<file path="config.mk">
export PLATFORM = asap7
export DESIGN_NAME = pc_trace_monitor
export DESIGN_NICKNAME = d
export VERILOG_FILES = /design/src/rtl/pc_trace_monitor.sv
export SDC_FILE = /design/constraint.sdc
export NUM_CORES = 1
export LEC_CHECK = 0
export ABC_AREA = 1
export BUFFER_PORTS_ARGS = -buffer_cell BUFx3_ASAP7_75t_R
export CAP_MARGIN = 20
export CORE_ASPECT_RATIO = 1.25
export CORE_MARGIN = 1
export CORE_UTILIZATION = 25
export CORNER = TC
export CTS_CLUSTER_SIZE = 20
export DETAILED_ROUTE_END_ITERATION = 16
export GPL_ROUTABILITY_DRIVEN = 0
export GPL_TIMING_DRIVEN = 0
export HOLD_SLACK_MARGIN = 15.0
export PLACE_DENSITY = 0.53
export SETUP_SLACK_MARGIN = 50.0
export SLEW_MARGIN = 20
export SYNTH_ARGS = -nofsm -noshare
export SYNTH_HDL_FRONTEND = slang
export SYNTH_SLANG_ARGS = --single-unit
</file>
<file path="constraint.sdc">
# times in ps, capacitances in fF
create_clock -name clk -period 590 [get_ports clk]
set_input_delay 88.5 -clock clk [delete_from_list [all_inputs] [get_ports clk]]
set_output_delay 88.5 -clock clk [all_outputs]
set_load 5 [all_outputs]
</file>
<file path="src/rtl/pc_trace_monitor.sv">
// Observer for a single-cycle CPU program counter: counts retired/jump PCs and cycles,
// remembers the last jump, and reports done (DONE_ADDR plus settle drain) or a failure cause.
module pc_trace_monitor #(
  parameter int                    ADDR_WIDTH     = 32,
  parameter int                    CNT_WIDTH      = 16,
  parameter logic [ADDR_WIDTH-1:0] DONE_ADDR      = 'h0000_006c,
  parameter int                    SETTLE_CYCLES  = 5,
  parameter int                    TIMEOUT_CYCLES = 1024,
  parameter int                    STUCK_CYCLES   = 8
) (
  input  logic                  clk,
  input  logic                  rstn,
  input  logic                  en,
  input  logic [ADDR_WIDTH-1:0] pc_in,
  output logic                  busy,
  output logic                  done,
  output logic                  fail,
  output logic [1:0]            fail_code,
  output logic [CNT_WIDTH-1:0]  instr_cnt,
  output logic [CNT_WIDTH-1:0]  jump_cnt,
  output logic [CNT_WIDTH-1:0]  cycle_cnt,
  output logic [ADDR_WIDTH-1:0] last_jump_src,
  output logic [ADDR_WIDTH-1:0] last_jump_dst,
  output logic [2:0]            dbg_state
);

  localparam int SW = $clog2(SETTLE_CYCLES + 1);

  localparam logic [1:0] FC_TIMEOUT    = 2'b01;
  localparam logic [1:0] FC_STUCK      = 2'b10;
  localparam logic [1:0] FC_MISALIGNED = 2'b11;

  typedef enum logic [2:0] {
    S_IDLE   = 3'd0,
    S_RUN    = 3'd1,
    S_SETTLE = 3'd2,
    S_DONE   = 3'd3,
    S_FAIL   = 3'd4
  } state_t;

  state_t                r_state;
  logic                  r_busy;
  logic                  r_done;
  logic                  r_fail;
  logic [1:0]            r_fail_code;
  logic [CNT_WIDTH-1:0]  r_instr_cnt;
  logic [CNT_WIDTH-1:0]  r_jump_cnt;
  logic [CNT_WIDTH-1:0]  r_cycle_cnt;
  logic [CNT_WIDTH-1:0]  r_stall_cnt;
  logic [SW-1:0]         r_settle_cnt;
  logic [ADDR_WIDTH-1:0] r_prev_pc;
  logic [ADDR_WIDTH-1:0] r_jump_src;
  logic [ADDR_WIDTH-1:0] r_jump_dst;

  logic w_misaligned;
  logic w_at_done;
  logic w_timeout;
  logic w_same;
  logic w_seq;
  logic w_stuck;

  function automatic logic [CNT_WIDTH-1:0] sat_inc(input logic [CNT_WIDTH-1:0] v);
    return (v == '1) ? v : v + CNT_WIDTH'(1);
  endfunction

  assign w_misaligned = (pc_in[1:0] != 2'b00);
  assign w_at_done    = (pc_in == DONE_ADDR);
  assign w_timeout    = (r_cycle_cnt == CNT_WIDTH'(TIMEOUT_CYCLES - 1));
  assign w_same       = (pc_in == r_prev_pc);
  assign w_seq        = (pc_in == r_prev_pc + ADDR_WIDTH'(4));
  // The stall counter holds the repeats seen so far; this edge is one more.
  assign w_stuck      = w_same && (r_stall_cnt == CNT_WIDTH'(STUCK_CYCLES - 1));

  always_ff @(posedge clk or negedge rstn) begin
    if (!rstn) begin
      r_state      <= S_IDLE;
      r_busy       <= 1'b0;
      r_done       <= 1'b0;
      r_fail       <= 1'b0;
      r_fail_code  <= 2'b00;
      r_instr_cnt  <= '0;
      r_jump_cnt   <= '0;
      r_cycle_cnt  <= '0;
      r_stall_cnt  <= '0;
      r_settle_cnt <= '0;
      r_prev_pc    <= '0;
      r_jump_src   <= '0;
      r_jump_dst   <= '0;
    end else if (!en) begin
      r_state <= S_IDLE;
      r_busy  <= 1'b0;
    end else begin
      case (r_state)
        S_IDLE: begin
          r_state      <= S_RUN;
          r_busy       <= 1'b1;
          r_done       <= 1'b0;
          r_fail       <= 1'b0;
          r_fail_code  <= 2'b00;
          r_instr_cnt  <= '0;
          r_jump_cnt   <= '0;
          r_cycle_cnt  <= '0;
          r_stall_cnt  <= '0;
          r_settle_cnt <= '0;
          r_prev_pc    <= pc_in;
          r_jump_src   <= '0;
          r_jump_dst   <= '0;
        end
        S_RUN: begin
          r_cycle_cnt <= sat_inc(r_cycle_cnt);
          r_prev_pc   <= pc_in;
          if (w_misaligned) begin
            r_state     <= S_FAIL;
            r_busy      <= 1'b0;
            r_fail      <= 1'b1;
            r_fail_code <= FC_MISALIGNED;
          end else if (w_timeout && !w_at_done) begin
            r_state     <= S_FAIL;
            r_busy      <= 1'b0;
            r_fail      <= 1'b1;
            r_fail_code <= FC_TIMEOUT;
          end else begin
            if (w_same) begin
              r_stall_cnt <= sat_inc(r_stall_cnt);
            end else begin
              r_stall_cnt <= '0;
              r_instr_cnt <= sat_inc(r_instr_cnt);
              if (!w_seq) begin
                r_jump_cnt <= sat_inc(r_jump_cnt);
                r_jump_src <= r_prev_pc;
                r_jump_dst <= pc_in;
              end
            end
            // Reaching DONE_ADDR outranks a stuck PC on the same edge.
            if (w_at_done) begin
              r_state      <= S_SETTLE;
              r_settle_cnt <= SW'(1);
            end else if (w_stuck) begin
              r_state     <= S_FAIL;
              r_busy      <= 1'b0;
              r_fail      <= 1'b1;
              r_fail_code <= FC_STUCK;
            end
          end
        end
        S_SETTLE: begin
          r_cycle_cnt <= sat_inc(r_cycle_cnt);
          if (r_settle_cnt == SW'(SETTLE_CYCLES)) begin
            r_state <= S_DONE;
            r_busy  <= 1'b0;
            r_done  <= 1'b1;
          end else begin
            r_settle_cnt <= r_settle_cnt + SW'(1);
          end
        end
        S_DONE, S_FAIL: begin
          r_state <= r_state;
        end
        default: begin
          r_state <= S_IDLE;
          r_busy  <= 1'b0;
        end
      endcase
    end
  end

  assign busy          = r_busy;
  assign done          = r_done;
  assign fail          = r_fail;
  assign fail_code     = r_fail_code;
  assign instr_cnt     = r_instr_cnt;
  assign jump_cnt      = r_jump_cnt;
  assign cycle_cnt     = r_cycle_cnt;
  assign last_jump_src = r_jump_src;
  assign last_jump_dst = r_jump_dst;
  assign dbg_state     = r_state;

endmodule

</file>
==> metrics.md, run 1 <==
| Metric | Value |
|---|---|
| Ports | 155 |
| Final critical-path required period | 501 ps |
| Netlist cell types | 34 |
| Slowest CP cell | DFFASRHQNx1 |
| Synth Warn # | 1 |
| Via density | slightly above 6 |
| Detail Placement HPWL | ~3500 µm |
| Core Box Area | approximately 740 µm² |
| Most common cell in the netlist | NAND2x1 |
| H-tree lvl count | 4 |
| Hold Crit Class | in2async |
| FILL cells | about 3400 |
| IO Port Bufs | between 150 and 200 |
| Most used cell, CP | NAND2x1 |
| Slew Viols, Final | 0 |
| TritonCTS Buffers | 17 |
| List of most frequent post-synthesis cells | 401 x NAND2x1, 223 x NOR2x1, 194 x INVx1, 171 x DFFASRHQNx1, 64 x AO21x1 |
| ANT cells | 0 |
| Maximum clock path buffer count | 2 |
| Clock share of power | 0.310 |
| Syn Area/Cell | approximately 0.12 µm² |
| DRT Pass-1 Iters | 3 |
| Status | completed |
| Crit path buffers/inverters | 2 |
| Ys async rst share | 1.00 |
| Synth top area cells | DFFASRHQNx1 35%, NAND2x1 19%, NOR2x1 10% |
| Period Utilization, post-route | 0.849 |
| CP max FO | 10 |
| Final WL | 4490 µm |
| Fmax | between 1.5 and 2 GHz |
| Worst Path Required | approximately 650 ps |
| Clock transition at the registers of the reported paths | about 14 ps |
| Vias after detailed routing | 12800 |
| CTS tree | done |
| Largest net degree at the start of global routing | 62 |
| M4 wire length | 288 µm |
| P_leak | ~0.16 µW |
| Register area share after synthesis | 0.349 |
| Nets | roughly 1900 |
| DR WL/cell | approximately 2.2 µm |
| Pint | a little over 700 µW |
| FF-to-FF Start | r_prev_pc[5]$_DFFE_PN0P_ |
| CP Cell Sequence | NOR2x2 > NAND2x2 > NOR2x2 > NAND3x1 > XNOR2x2 > NAND2x1 > NOR2x1 > NAND2x1 > NOR2x1 > AOI21x1 > BUFx6f > BUFx3 > NAND2x1 > NAND2x1 |
| Final Hold Fails | 0 |
| Drt first-iter violations | between 100 and 150 |
| Wire length on M3 | between 2000 and 2500 µm |
| GRT Util Overall | 0.0645 |
| Max Clock Skew | approximately 7.4 ps |
| Reg-to-reg critical path endpoint | last_jump_src[24]$_DFFE_PN0P_ |
| Sequential power share | 0.259 |
| VDD IR max | about 2 mV |
| Yosys reg bits | between 150 and 200 |
| Die ar. | 857 µm² |
| Crit path DAT | around 560 ps |
| Initial Utilization | 0.252 |
| Max Cap Viol | 0 |
| Crit path kind | reg2reg |
| Switch Pwr | roughly 520 µW |
| Worst Tran Pin Value | ~150 ps |
| Cell Area, Synth | roughly 190 µm² |
| Clock Sinks | 171 |
| Die height | approximately 32 µm |
| Post-synthesis cell count | 1491 |
| DRC | 0 |
| Synth top area share | 0.349 |
| Grt ovf | 0 |
| Comb pwr share | 0.430 |
| First-pass GRT wire length | between 6000 and 7000 µm |
| Crit path launch type | flip-flop |
| RSZ-0062 raised after global routing | false |
| Critical Path Sink Type | flip-flop |
| Antenna-violating nets left | 0 |
| Slowest stage delay, CP | 80 ps |
| Die W | 26.4 µm |
| Reg2reg setup slack | between 80 and 90 ps |
| Top_reg_cell synth | DFFASRHQNx1 |
| Cells on worst reg2reg path | 14 |
| Finished Core Util | 0.301 |
| Hold slack | 25.2 ps |
| Largest delay share family, worst path | simple AND/OR/NAND/NOR gates |
| Cts repair resizes | 0 |
| Clk Latency, worst-skew pair | 85 ps |
| Synth area leader | DFFASRHQNx1 |
| Share of cells above drive strength 1 | 0.228 |
| Vias in the first global route | between 10000 and 15000 |
| Area delta synth->final | 19.3% |
| Sw Share | 0.423 |
| Slew Limit Headroom | 0.526 |
| Root Driver | BUFx8 |
| Setup violations, final | 0 |
| Row cnt | 112 |
| WL M2 | around 1700 µm |
| Fin Setup TNS | 0 ps |
| Pwr/cell area | roughly 5600 nW/µm² |
[power groups by stage]
stage	Combinational, µW	Sequential [µW]	Clock [µW]
after floorplan	415	324	0
after global placement	535	327	0
after detailed placement	538	327	0
after CTS	540	322	395
after global routing	563	324	407
final	534	322	385
[per-stage QoR]
| stage | instance area [µm²] | cells | setup slack, ps | total power [µW] |
|---|---|---|---|---|
| global route | 222 | 2075 | 67.1 | 1290 |
| floorplan | 193 | 1661 | 154 | 740 |
| finish | 222 | 2075 | 89.0 | 1240 |
| CTS | 221 | 2073 | 73.2 | 1260 |
| global placement | 213 | 2038 | 80.3 | 862 |
| detailed placement | 214 | 2040 | 77.8 | 866 |
[placed cells by master, fill, tap and decap left out, types with 26 or more instances in the layout]
master / instances
NOR2x1: 223
NAND2x1: 401
TIEHIx1: 171
BUFx2: 49
BUFx3: 162
DFFASRHQNx1: 171
AND2x2: 60
AO21x1: 64
OAI21x1: 51
INVx1: 194
AND3x1: 26
NAND3x1: 38
XOR2x2: 57
[worst max-delay path by stage]
stage	start	to	slack (ps)	cells past startpoint
final	r_prev_pc[5]$_DFFE_PN0P_	last_jump_src[24]$_DFFE_PN0P_	89	14
after global routing	r_prev_pc[5]$_DFFE_PN0P_	last_jump_src[24]$_DFFE_PN0P_	67	14
after CTS	r_prev_pc[5]$_DFFE_PN0P_	last_jump_dst[29]$_DFFE_PN0P_	73	15
after floorplan	r_prev_pc[2]$_DFFE_PN0P_	jump_cnt[10]$_DFFE_PN0P_	154	14
after detailed placement	r_prev_pc[5]$_DFFE_PN0P_	last_jump_dst[29]$_DFFE_PN0P_	78	15
after global placement	r_prev_pc[5]$_DFFE_PN0P_	last_jump_dst[28]$_DFFE_PN0P_	80	15
[cell families (layout without fill, tap and decap cells)]
logic type / Yosys count / count (layout) / synth area share
xor+xnor: 79 / 79 / 0.0683
compound gates: 161 / 161 / 0.0925
buf+inv: 261 / 451 / 0.0766
flops: 171 / 171 / 0.349
simple gates: 818 / 818 / 0.414
other cells: 1 / 171 / 0.000235
[timing repair]
action / in CTS / in global routing
endpoints found under the hold margin: 16 / 0
setup endpoints to repair: 0 / 2
hold buffers: 1 / 0
setup buffers: 0 / 2
[worst register-to-register path: cells and delay by family (launching register included)]
family,cells,stage delay (ps)
AO/OA/AOI/OAI,1,17
XOR/XNOR,1,42
buffers and inverters,2,67
flip-flops,1,80
AND/OR/NAND/NOR,10,272
[flip-flops by register name, summed over array words and instances, names as in the netlist, 16 cells and up]
name / flops
r_stall_cnt: 16
last_jump_src: 32
last_jump_dst: 32
cycle_cnt: 16
jump_cnt: 16
r_prev_pc: 32
instr_cnt: 16
[layout make-up]
cell class                      instances  area (µm²)  area share
Buffer                                 67        5.76      0.0260
Clock buffer                           21        5.93      0.0268
Clock inverter                         11        1.24     0.00559
Inverter                              194        8.49      0.0383
Multi-Input combinational cell       1058         107       0.482
Sequential cell                       171        64.8       0.292
Tap cell                              224        6.53      0.0295
Tie cell                              171        7.48      0.0337
Timing Repair Buffer                  158        14.7      0.0661
[per-layer routing]
metal | up-vias | share of wire | GRT usage
M4 | 115 | 0.064 | 0.0219
M5 | 0 | 0.029 | 0.0181
M2 | 7159 | 0.39 | 0.138
M6 | 0 | 0 | 0
M7 | - | 0 | 0
M3 | 435 | 0.52 | 0.136
M1 | 5063 | - | -
No activity file was read; power rests on OpenSTA's default activity.
==> inputs of run 2 (changes only) <==
- PLACE_DENSITY: 0.53 -> 0.54
- clock period: 590 -> 432 ps (I/O delays scaled with it)
==> run 2 against run 1 <==
The flow now finishes with violations (negative setup slack). Wire length rose by 6.6%. Utilization is 3.0 points higher. Cell count rose by 6.2%. Hold slack got worse by 3.6 ps. Critical path depth rose by 3. Critical endpoint is now last_jump_src[2]$_DFFE_PN0P_. Largest cell class unchanged. Highest routed layer unchanged.
==> metrics.md, run 2 (synthesized netlist as in run 1, its figures left out) <==
| Metric | Value |
|---|---|
| CP max FO | 8 |
| Crit path launch type | flip-flop |
| First-pass GRT wire length | ~7100 µm |
| IO Port Bufs | about 150 |
| Status | finished with violations |
| Area after DPL | approximately 210 µm² |
| Most common cell after layout, fill and taps aside | NAND2x1 |
| Maximum clock path buffer count | 2 |
| DRT Pass-1 Iters | 4 |
| Clock share of power | 0.290 |
| Hold Crit Class | in2reg |
| Share of cells above drive strength 1 | 0.324 |
| P_leak | about 0.2 µW |
| CTS tree | done |
| Final WL | 4780 µm |
| Worst Path Required | slightly below 500 ps |
| RSZ-0062 raised after global routing | true |
| Critical Path Start | r_prev_pc[2]$_DFFE_PN0P_ |
| VDD IR max | approximately 2.6 mV |
| Core Box Area | around 740 µm² |
| Grt M4 use | 0.0205 |
| Max Clock Skew | between 10 and 15 ps |
| GRT Util Overall | 0.0673 |
| Grt ovf | 0 |
| Switch Pwr | between 700 and 800 µW |
| CP Cell Sequence | BUFx6f > NOR2x2 > NAND2x2 > NOR2x2 > BUFx6f > NAND3x2 > XNOR2x2 > NAND2x1 > NOR2x1 > NAND2x1 > NOR2x1 > AOI21x1 > BUFx6f > BUFx12f > BUFx12f > NAND2x2 > NAND2x1 |
| Detail Placement HPWL | around 3600 µm |
| Fmax | 2.30 GHz |
| ANT cells | 0 |
| Clock transition at the registers of the reported paths | about 16 ps |
| Sequential power share | 0.240 |
| Slowest stage delay, CP | a little under 60 ps |
| DR WL/cell | 2.17 µm |
| Die ar. | ~860 µm² |
| Hold slack | around 22 ps |
| Final critical-path required period | 435 ps |
| M3 usage in global routing | 0.144 |
| Setup violations, final | 9 |
| Vias in the first global route | between 10000 and 15000 |
| Worst Tran Pin Value | 219 ps |
| Most frequent cells in the layout | 335 x NAND2x1, 217 x BUFx3, 208 x NOR2x1 |
| Clock Sinks | around 170 |
| Global Route M2 Usage | 0.143 |
| Root Driver | BUFx8 |
| Period Utilization, post-route | 1.01 |
| Comb pwr share | 0.470 |
| Die height | around 32 µm |
| Cells on worst reg2reg path | 17 |
| Slowest CP cell | DFFASRHQNx1 |
| FF-to-FF Start | r_prev_pc[2]$_DFFE_PN0P_ |
| Pwr/cell area | 7500 nW/µm² |
| Clk Latency, worst-skew pair | 90 ps |
| Non-filler cells, final | approximately 2200 |
| Max Cap Viol | 0 |
| Antenna-violating nets left | 0 |
| Pre-CTS WS | -82.7 ps |
| Most used routing layer | M3 |
| Area delta synth->final | 31.2% |
| Sw Share | 0.428 |
| Final Hold Fails | 0 |
| Slew Viols, Final | 0 |
| Crit path kind | reg2reg |
| Critical Path Sink Type | flip-flop |
| CP endpoint | last_jump_src[2]$_DFFE_PN0P_ |
| Worst Slack Setup Final | -2.56 ps |
| Power, Total | approximately 1800 µW |
| Vias after detailed routing | around 14000 |
| Ports | between 150 and 200 |
| Reg2reg setup slack | -3 ps |
| Row cnt | between 100 and 150 |
| Crit path DAT | a little under 500 ps |
| Pint | roughly 1000 µW |
| Slew Limit Headroom | 0.317 |
| DRC | 0 |
| Reg-to-reg critical path endpoint | last_jump_src[2]$_DFFE_PN0P_ |
| Design area | roughly 240 µm² |
| Via density | approximately 6 |
| H-tree lvl count | 4 |
| Placed Cells | slightly above 2000 |
| Failing checks | negative setup slack |
| Largest net degree at the start of global routing | a little over 70 |
| Initial Utilization | 0.252 |
| TritonCTS Buffers | 17 |
| Nets | between 2000 and 2500 |
| Die W | roughly 26 µm |
| Drt first-iter violations | 273 |
run 2: changes by cell type in the layout (fill, tap and decap cells not counted), sizes merged:
| cell | change |
|---|---|
| INV | -1 |
| BUF | +126 |
| CKINVDC | +4 |
run 2: area by class of cell:
type                       count  area, µm²
buffer                        67       8.68
clock buffer                  18       5.48
clock inverter                14       2.55
fill                        3491        493
inverter                     194       8.62
multi-input combinational   1058        112
sequential                   171       64.8
tap                          224       6.53
tie                          171       7.48
timing repair buffer         287       27.6
run 2: power groups by stage:
stage	registers, µW	logic, µW	clock network [µW]
6_report	439	860	531
5_1_grt	441	901	559
4_1_cts	438	818	541
3_5_place_dp	447	738	0
3_3_place_gp	447	734	0
2_1_floorplan	443	570	0
run 2: worst max-delay path: cells and delay by family, from the launching register on:
family                    cells  cell delay (ps)
AOI/OAI and AO/OA             1               21
xor gates and xnor gates      1               38
buffers and inverters         5              109
DFF                           1               59
and+or+nand+nor              10              165
run 2: worst min path at each step:
stage / from / to / slack, ps / depth (start not counted)
2_1_floorplan: rstn / busy$_DFFE_PN0P_ / 44 / 0
3_3_place_gp: busy$_DFFE_PN0P_ / busy$_DFFE_PN0P_ / 57 / 1
3_5_place_dp: instr_cnt[11]$_DFFE_PN0P_ / instr_cnt[11]$_DFFE_PN0P_ / 58 / 1
4_1_cts: pc_in[21] / r_prev_pc[21]$_DFFE_PN0P_ / 17 / 3
5_1_grt: pc_in[20] / r_prev_pc[20]$_DFFE_PN0P_ / 15 / 3
6_report: pc_in[21] / r_prev_pc[21]$_DFFE_PN0P_ / 22 / 3
run 2: repair_timing:
item                                    in CTS  in global routing
hold endpoints to repair                    79                 10
pin swaps                                   56                 49
gates resized for setup                    101                 91
hold buffers                                35                  9
cloned                                       6                  8
endpoints found under the setup margin     134                123
setup buffers                               44                 30
run 2: metrics by stage:
step | TNS, ps | util
3_5_place_dp | -5393 | 0.291
4_1_cts | 0 | 0.320
3_3_place_gp | -5251 | 0.290
5_1_grt | -865 | 0.331
6_report | -12.9 | 0.331
2_1_floorplan | -225 | -
run 2: per-layer routing:
metal | vias up | wire, µm
M1 | 5317 | -
M2 | 7573 | 1840
M3 | 509 | 2530
M4 | 107 | 295
M5 | 0 | 118
M6 | 0 | 0
M7 | - | 0
==> inputs of run 3 (changes only) <==
- ABC_AREA: 1 -> not set
- CORE_MARGIN: 1 -> not set
- CORE_UTILIZATION: 25 -> 30
- PLACE_DENSITY: 0.54 -> 0.6
==> run 3 against run 2 <==
Power rose by 6.7%. Sequential power rose by 21%. The run still ends with negative setup slack unresolved. Critical endpoint is now last_jump_dst[20]$_DFFE_PN0P_. Cell count fell by 18%.
==> metrics.md, run 3 <==
| Metric | Value |
|---|---|
| Initial Utilization | 0.303 |
| Clock Sinks | about 170 |
| Synth top area cells | DFFASRHQNx1 41%, OAI22x1 6.9%, OR3x1 6.2% |
| Period Utilization, post-route | 1.15 |
| Switch Pwr | 799 µW |
| Most common cell in the netlist | INVx1 |
| Slowest CP cell | DFFASRHQNx1 |
| Max Cap Viol | 0 |
| Crit path buffers/inverters | 5 |
| Clock transition at the registers of the reported paths | about 15 ps |
| Placed Cells | approximately 1700 |
| Synth Warn # | 1 |
| TritonCTS Buffers | 17 |
| Sw Share | 0.409 |
| GRT Util Overall | 0.0838 |
| Crit path DAT | roughly 550 ps |
| Core Box Area | a little over 500 µm² |
| ANT cells | 0 |
| CTS tree | done |
| Pwr/cell area | ~9500 nW/µm² |
| Nets | roughly 1600 |
| Critical Path Sink Type | flip-flop |
| Grt ovf | 0 |
| Final critical-path required period | between 400 and 500 ps |
| DRC | 0 |
| Largest delay share family, worst path | simple AND/OR/NAND/NOR gates |
| CP max FO | 10 |
| Share of cells above drive strength 1 | 0.339 |
| Setup violations, final | 80 |
| Worst Tran Pin Value | ~210 ps |
| List of most frequent post-synthesis cells | 184 x INVx1, 171 x DFFASRHQNx1, 112 x OR3x1, 85 x AO21x1, 75 x OAI22x1 |
| Die W | roughly 22 µm |
| Antenna-violating nets left | 0 |
| Hold Crit Class | in2reg |
| Max Clock Skew | around 8.2 ps |
| Finished Core Util | 0.396 |
| Worst Slack Setup Final | -63.2 ps |
| First-pass GRT wire length | 6530 µm |
| Clock share of power | 0.278 |
| Failing checks | negative setup slack |
| Non-filler cells, final | 1806 |
| Syn Area/Cell | between 0.1 and 0.15 µm² |
| Via density | 7.12 |
| Most used cell, CP | BUFx6f |
| DR WL/cell | roughly 2.4 µm |
| Comb pwr share | 0.450 |
| Slowest stage delay, CP | slightly below 60 ps |
| Largest net degree at the start of global routing | 65 |
| Sequential cell area | 64.8 µm² |
| Row cnt | 94 |
| VDD IR max | between 3 and 4 mV |
| Status | finished with violations |
| Vias after detailed routing | around 13000 |
| Die ar. | between 600 and 700 µm² |
| Root Driver | BUFx8 |
| Final Hold Fails | 0 |
| Top_reg_cell synth | DFFASRHQNx1 |
| Ys async rst share | 1.00 |
| Synth top area share | 0.411 |
| CP Cell Sequence | BUFx6f > OR5x1 > BUFx6f > OR3x2 > OR4x1 > XOR2x2 > OR5x1 > OR2x2 > BUFx6f > OA21x2 > BUFx12f > BUFx12f > OAI22x1 |
| Vias in the first global route | roughly 12000 |
| Yosys reg bits | ~170 |
| Post-synthesis cell count | about 1100 |
| Crit path launch type | flip-flop |
| Slew Limit Headroom | 0.330 |
| Clk Latency, worst-skew pair | about 83 ps |
| Area delta synth->final | 30.6% |
| Final WL | between 4000 and 5000 µm |
| FILL cells | 2541 |
| Most frequent cells in the layout | 217 x BUFx3, 183 x INVx1, 171 x DFFASRHQNx1, 171 x TIEHIx1, 112 x OR3x1 |
| Worst Path Required | approximately 500 ps |
| Most common cell after layout, fill and taps aside | BUFx3 |
| DRT Pass-1 Iters | 4 |
| Ports | roughly 160 |
| Sequential power share | 0.273 |
| Fmax | between 2 and 2.5 GHz |
| Area of the multi-input gates | 78.4 µm² |
| Detail Placement HPWL | about 3100 µm |
| Crit path kind | reg2reg |
| RSZ-0062 raised after global routing | true |
| Hold slack | between 15 and 20 ps |
| P_leak | ~0.17 µW |
| Pint | around 1200 µW |
| Die height | 27.6 µm |
| Netlist cell types | 41 |
| H-tree lvl count | 4 |
| IO Port Bufs | between 150 and 200 |
| Maximum clock path buffer count | 2 |
| Slew Viols, Final | 0 |
| Cell Area, Synth | around 160 µm² |
| Drt first-iter violations | roughly 270 |
| Synth area leader | DFFASRHQNx1 |
| Register area share after synthesis | 0.411 |
## run 3: final cells by class
| class | count | share of cell area |
|---|---|---|
| sequential | 171 | 0.315 |
| tap | 188 | 0.0266 |
| clock buffer | 21 | 0.0298 |
| tie | 171 | 0.0363 |
| buffer | 72 | 0.0407 |
| inverter | 184 | 0.0392 |
| multi-input combinational | 717 | 0.381 |
| timing repair buffer | 271 | 0.123 |
| clock inverter | 11 | 0.00886 |
## run 3: worst paths after layout
check	start	to	slack (ps)	cells past startpoint
max	r_prev_pc[2]$_DFFE_PN0P_	last_jump_dst[20]$_DFFE_PN0P_	-63	13
min	pc_in[21]	last_jump_dst[21]$_DFFE_PN0P_	18	4
max reg2reg	r_prev_pc[2]$_DFFE_PN0P_	last_jump_dst[20]$_DFFE_PN0P_	-63	13
min reg2reg	last_jump_src[16]$_DFFE_PN0P_	last_jump_src[16]$_DFFE_PN0P_	55	1
max in group asynchronous	rstn	instr_cnt[3]$_DFFE_PN0P_	315	3
min in group asynchronous	rstn	instr_cnt[13]$_DFFE_PN0P_	18	3
## run 3: timing repair
item                                    4_1_cts  5_1_grt
cloned                                        6        0
pin swaps                                    38       14
hold endpoints to repair                     75        1
endpoints found under the setup margin      124      118
setup buffers                                63       13
hold buffers                                 32        1
gates resized for setup                      42       16
## run 3: kinds of logic after synthesis
group | Yosys count | synth area share
AO/OA/AOI/OAI | 273 | 0.201
other | 1 | 0.000278
flip-flops | 171 | 0.411
buffers and inverters | 256 | 0.0960
AND/OR/NAND/NOR | 387 | 0.233
adder cells (fa/ha/maj) | 1 | 0.000833
XOR/XNOR | 56 | 0.0570
## run 3: routing by layer
metal | track usage | wire, µm | vias up
M1 | - | - | 4705
M2 | 0.187 | 1650 | 7311
M3 | 0.174 | 2220 | 717
M4 | 0.0220 | 340 | 119
M5 | 0.0247 | 158 | 0
M6 | 0 | 0 | 0
M7 | 0 | 0 | -
## run 3: power groups by stage
stage | combinational (µW) | sequential [µW] | clock, µW
global placement | 794 | 553 | 0
global route | 912 | 538 | 563
floorplan | 604 | 536 | 0
finish | 877 | 532 | 542
detailed placement | 802 | 554 | 0
CTS | 875 | 532 | 548
## run 3: metrics by stage
stage                     power [µW]  cell area, µm²  TNS, ps  setup WS (ps)
after floorplan                 1140             166    -3177          -45.5
after global placement          1350             185    -7304          -87.2
after detailed placement        1360             186    -7559          -88.4
after CTS                       1950             204    -4298          -61.2
after global routing            2010             206    -5125          -72.1
final                           1950             206    -4482          -63.2
## run 3: worst reg2reg max path, stage delays in order, from the launching register on
cell,delay [ps]
DFFASRHQNx1,60
BUFx6f,22
OR5x1,45
BUFx6f,24
OR3x2,45
OR4x1,44
XOR2x2,28
OR5x1,54
OR2x2,29
BUFx6f,19
OA21x2,32
BUFx12f,24
BUFx12f,31
OAI22x1,16
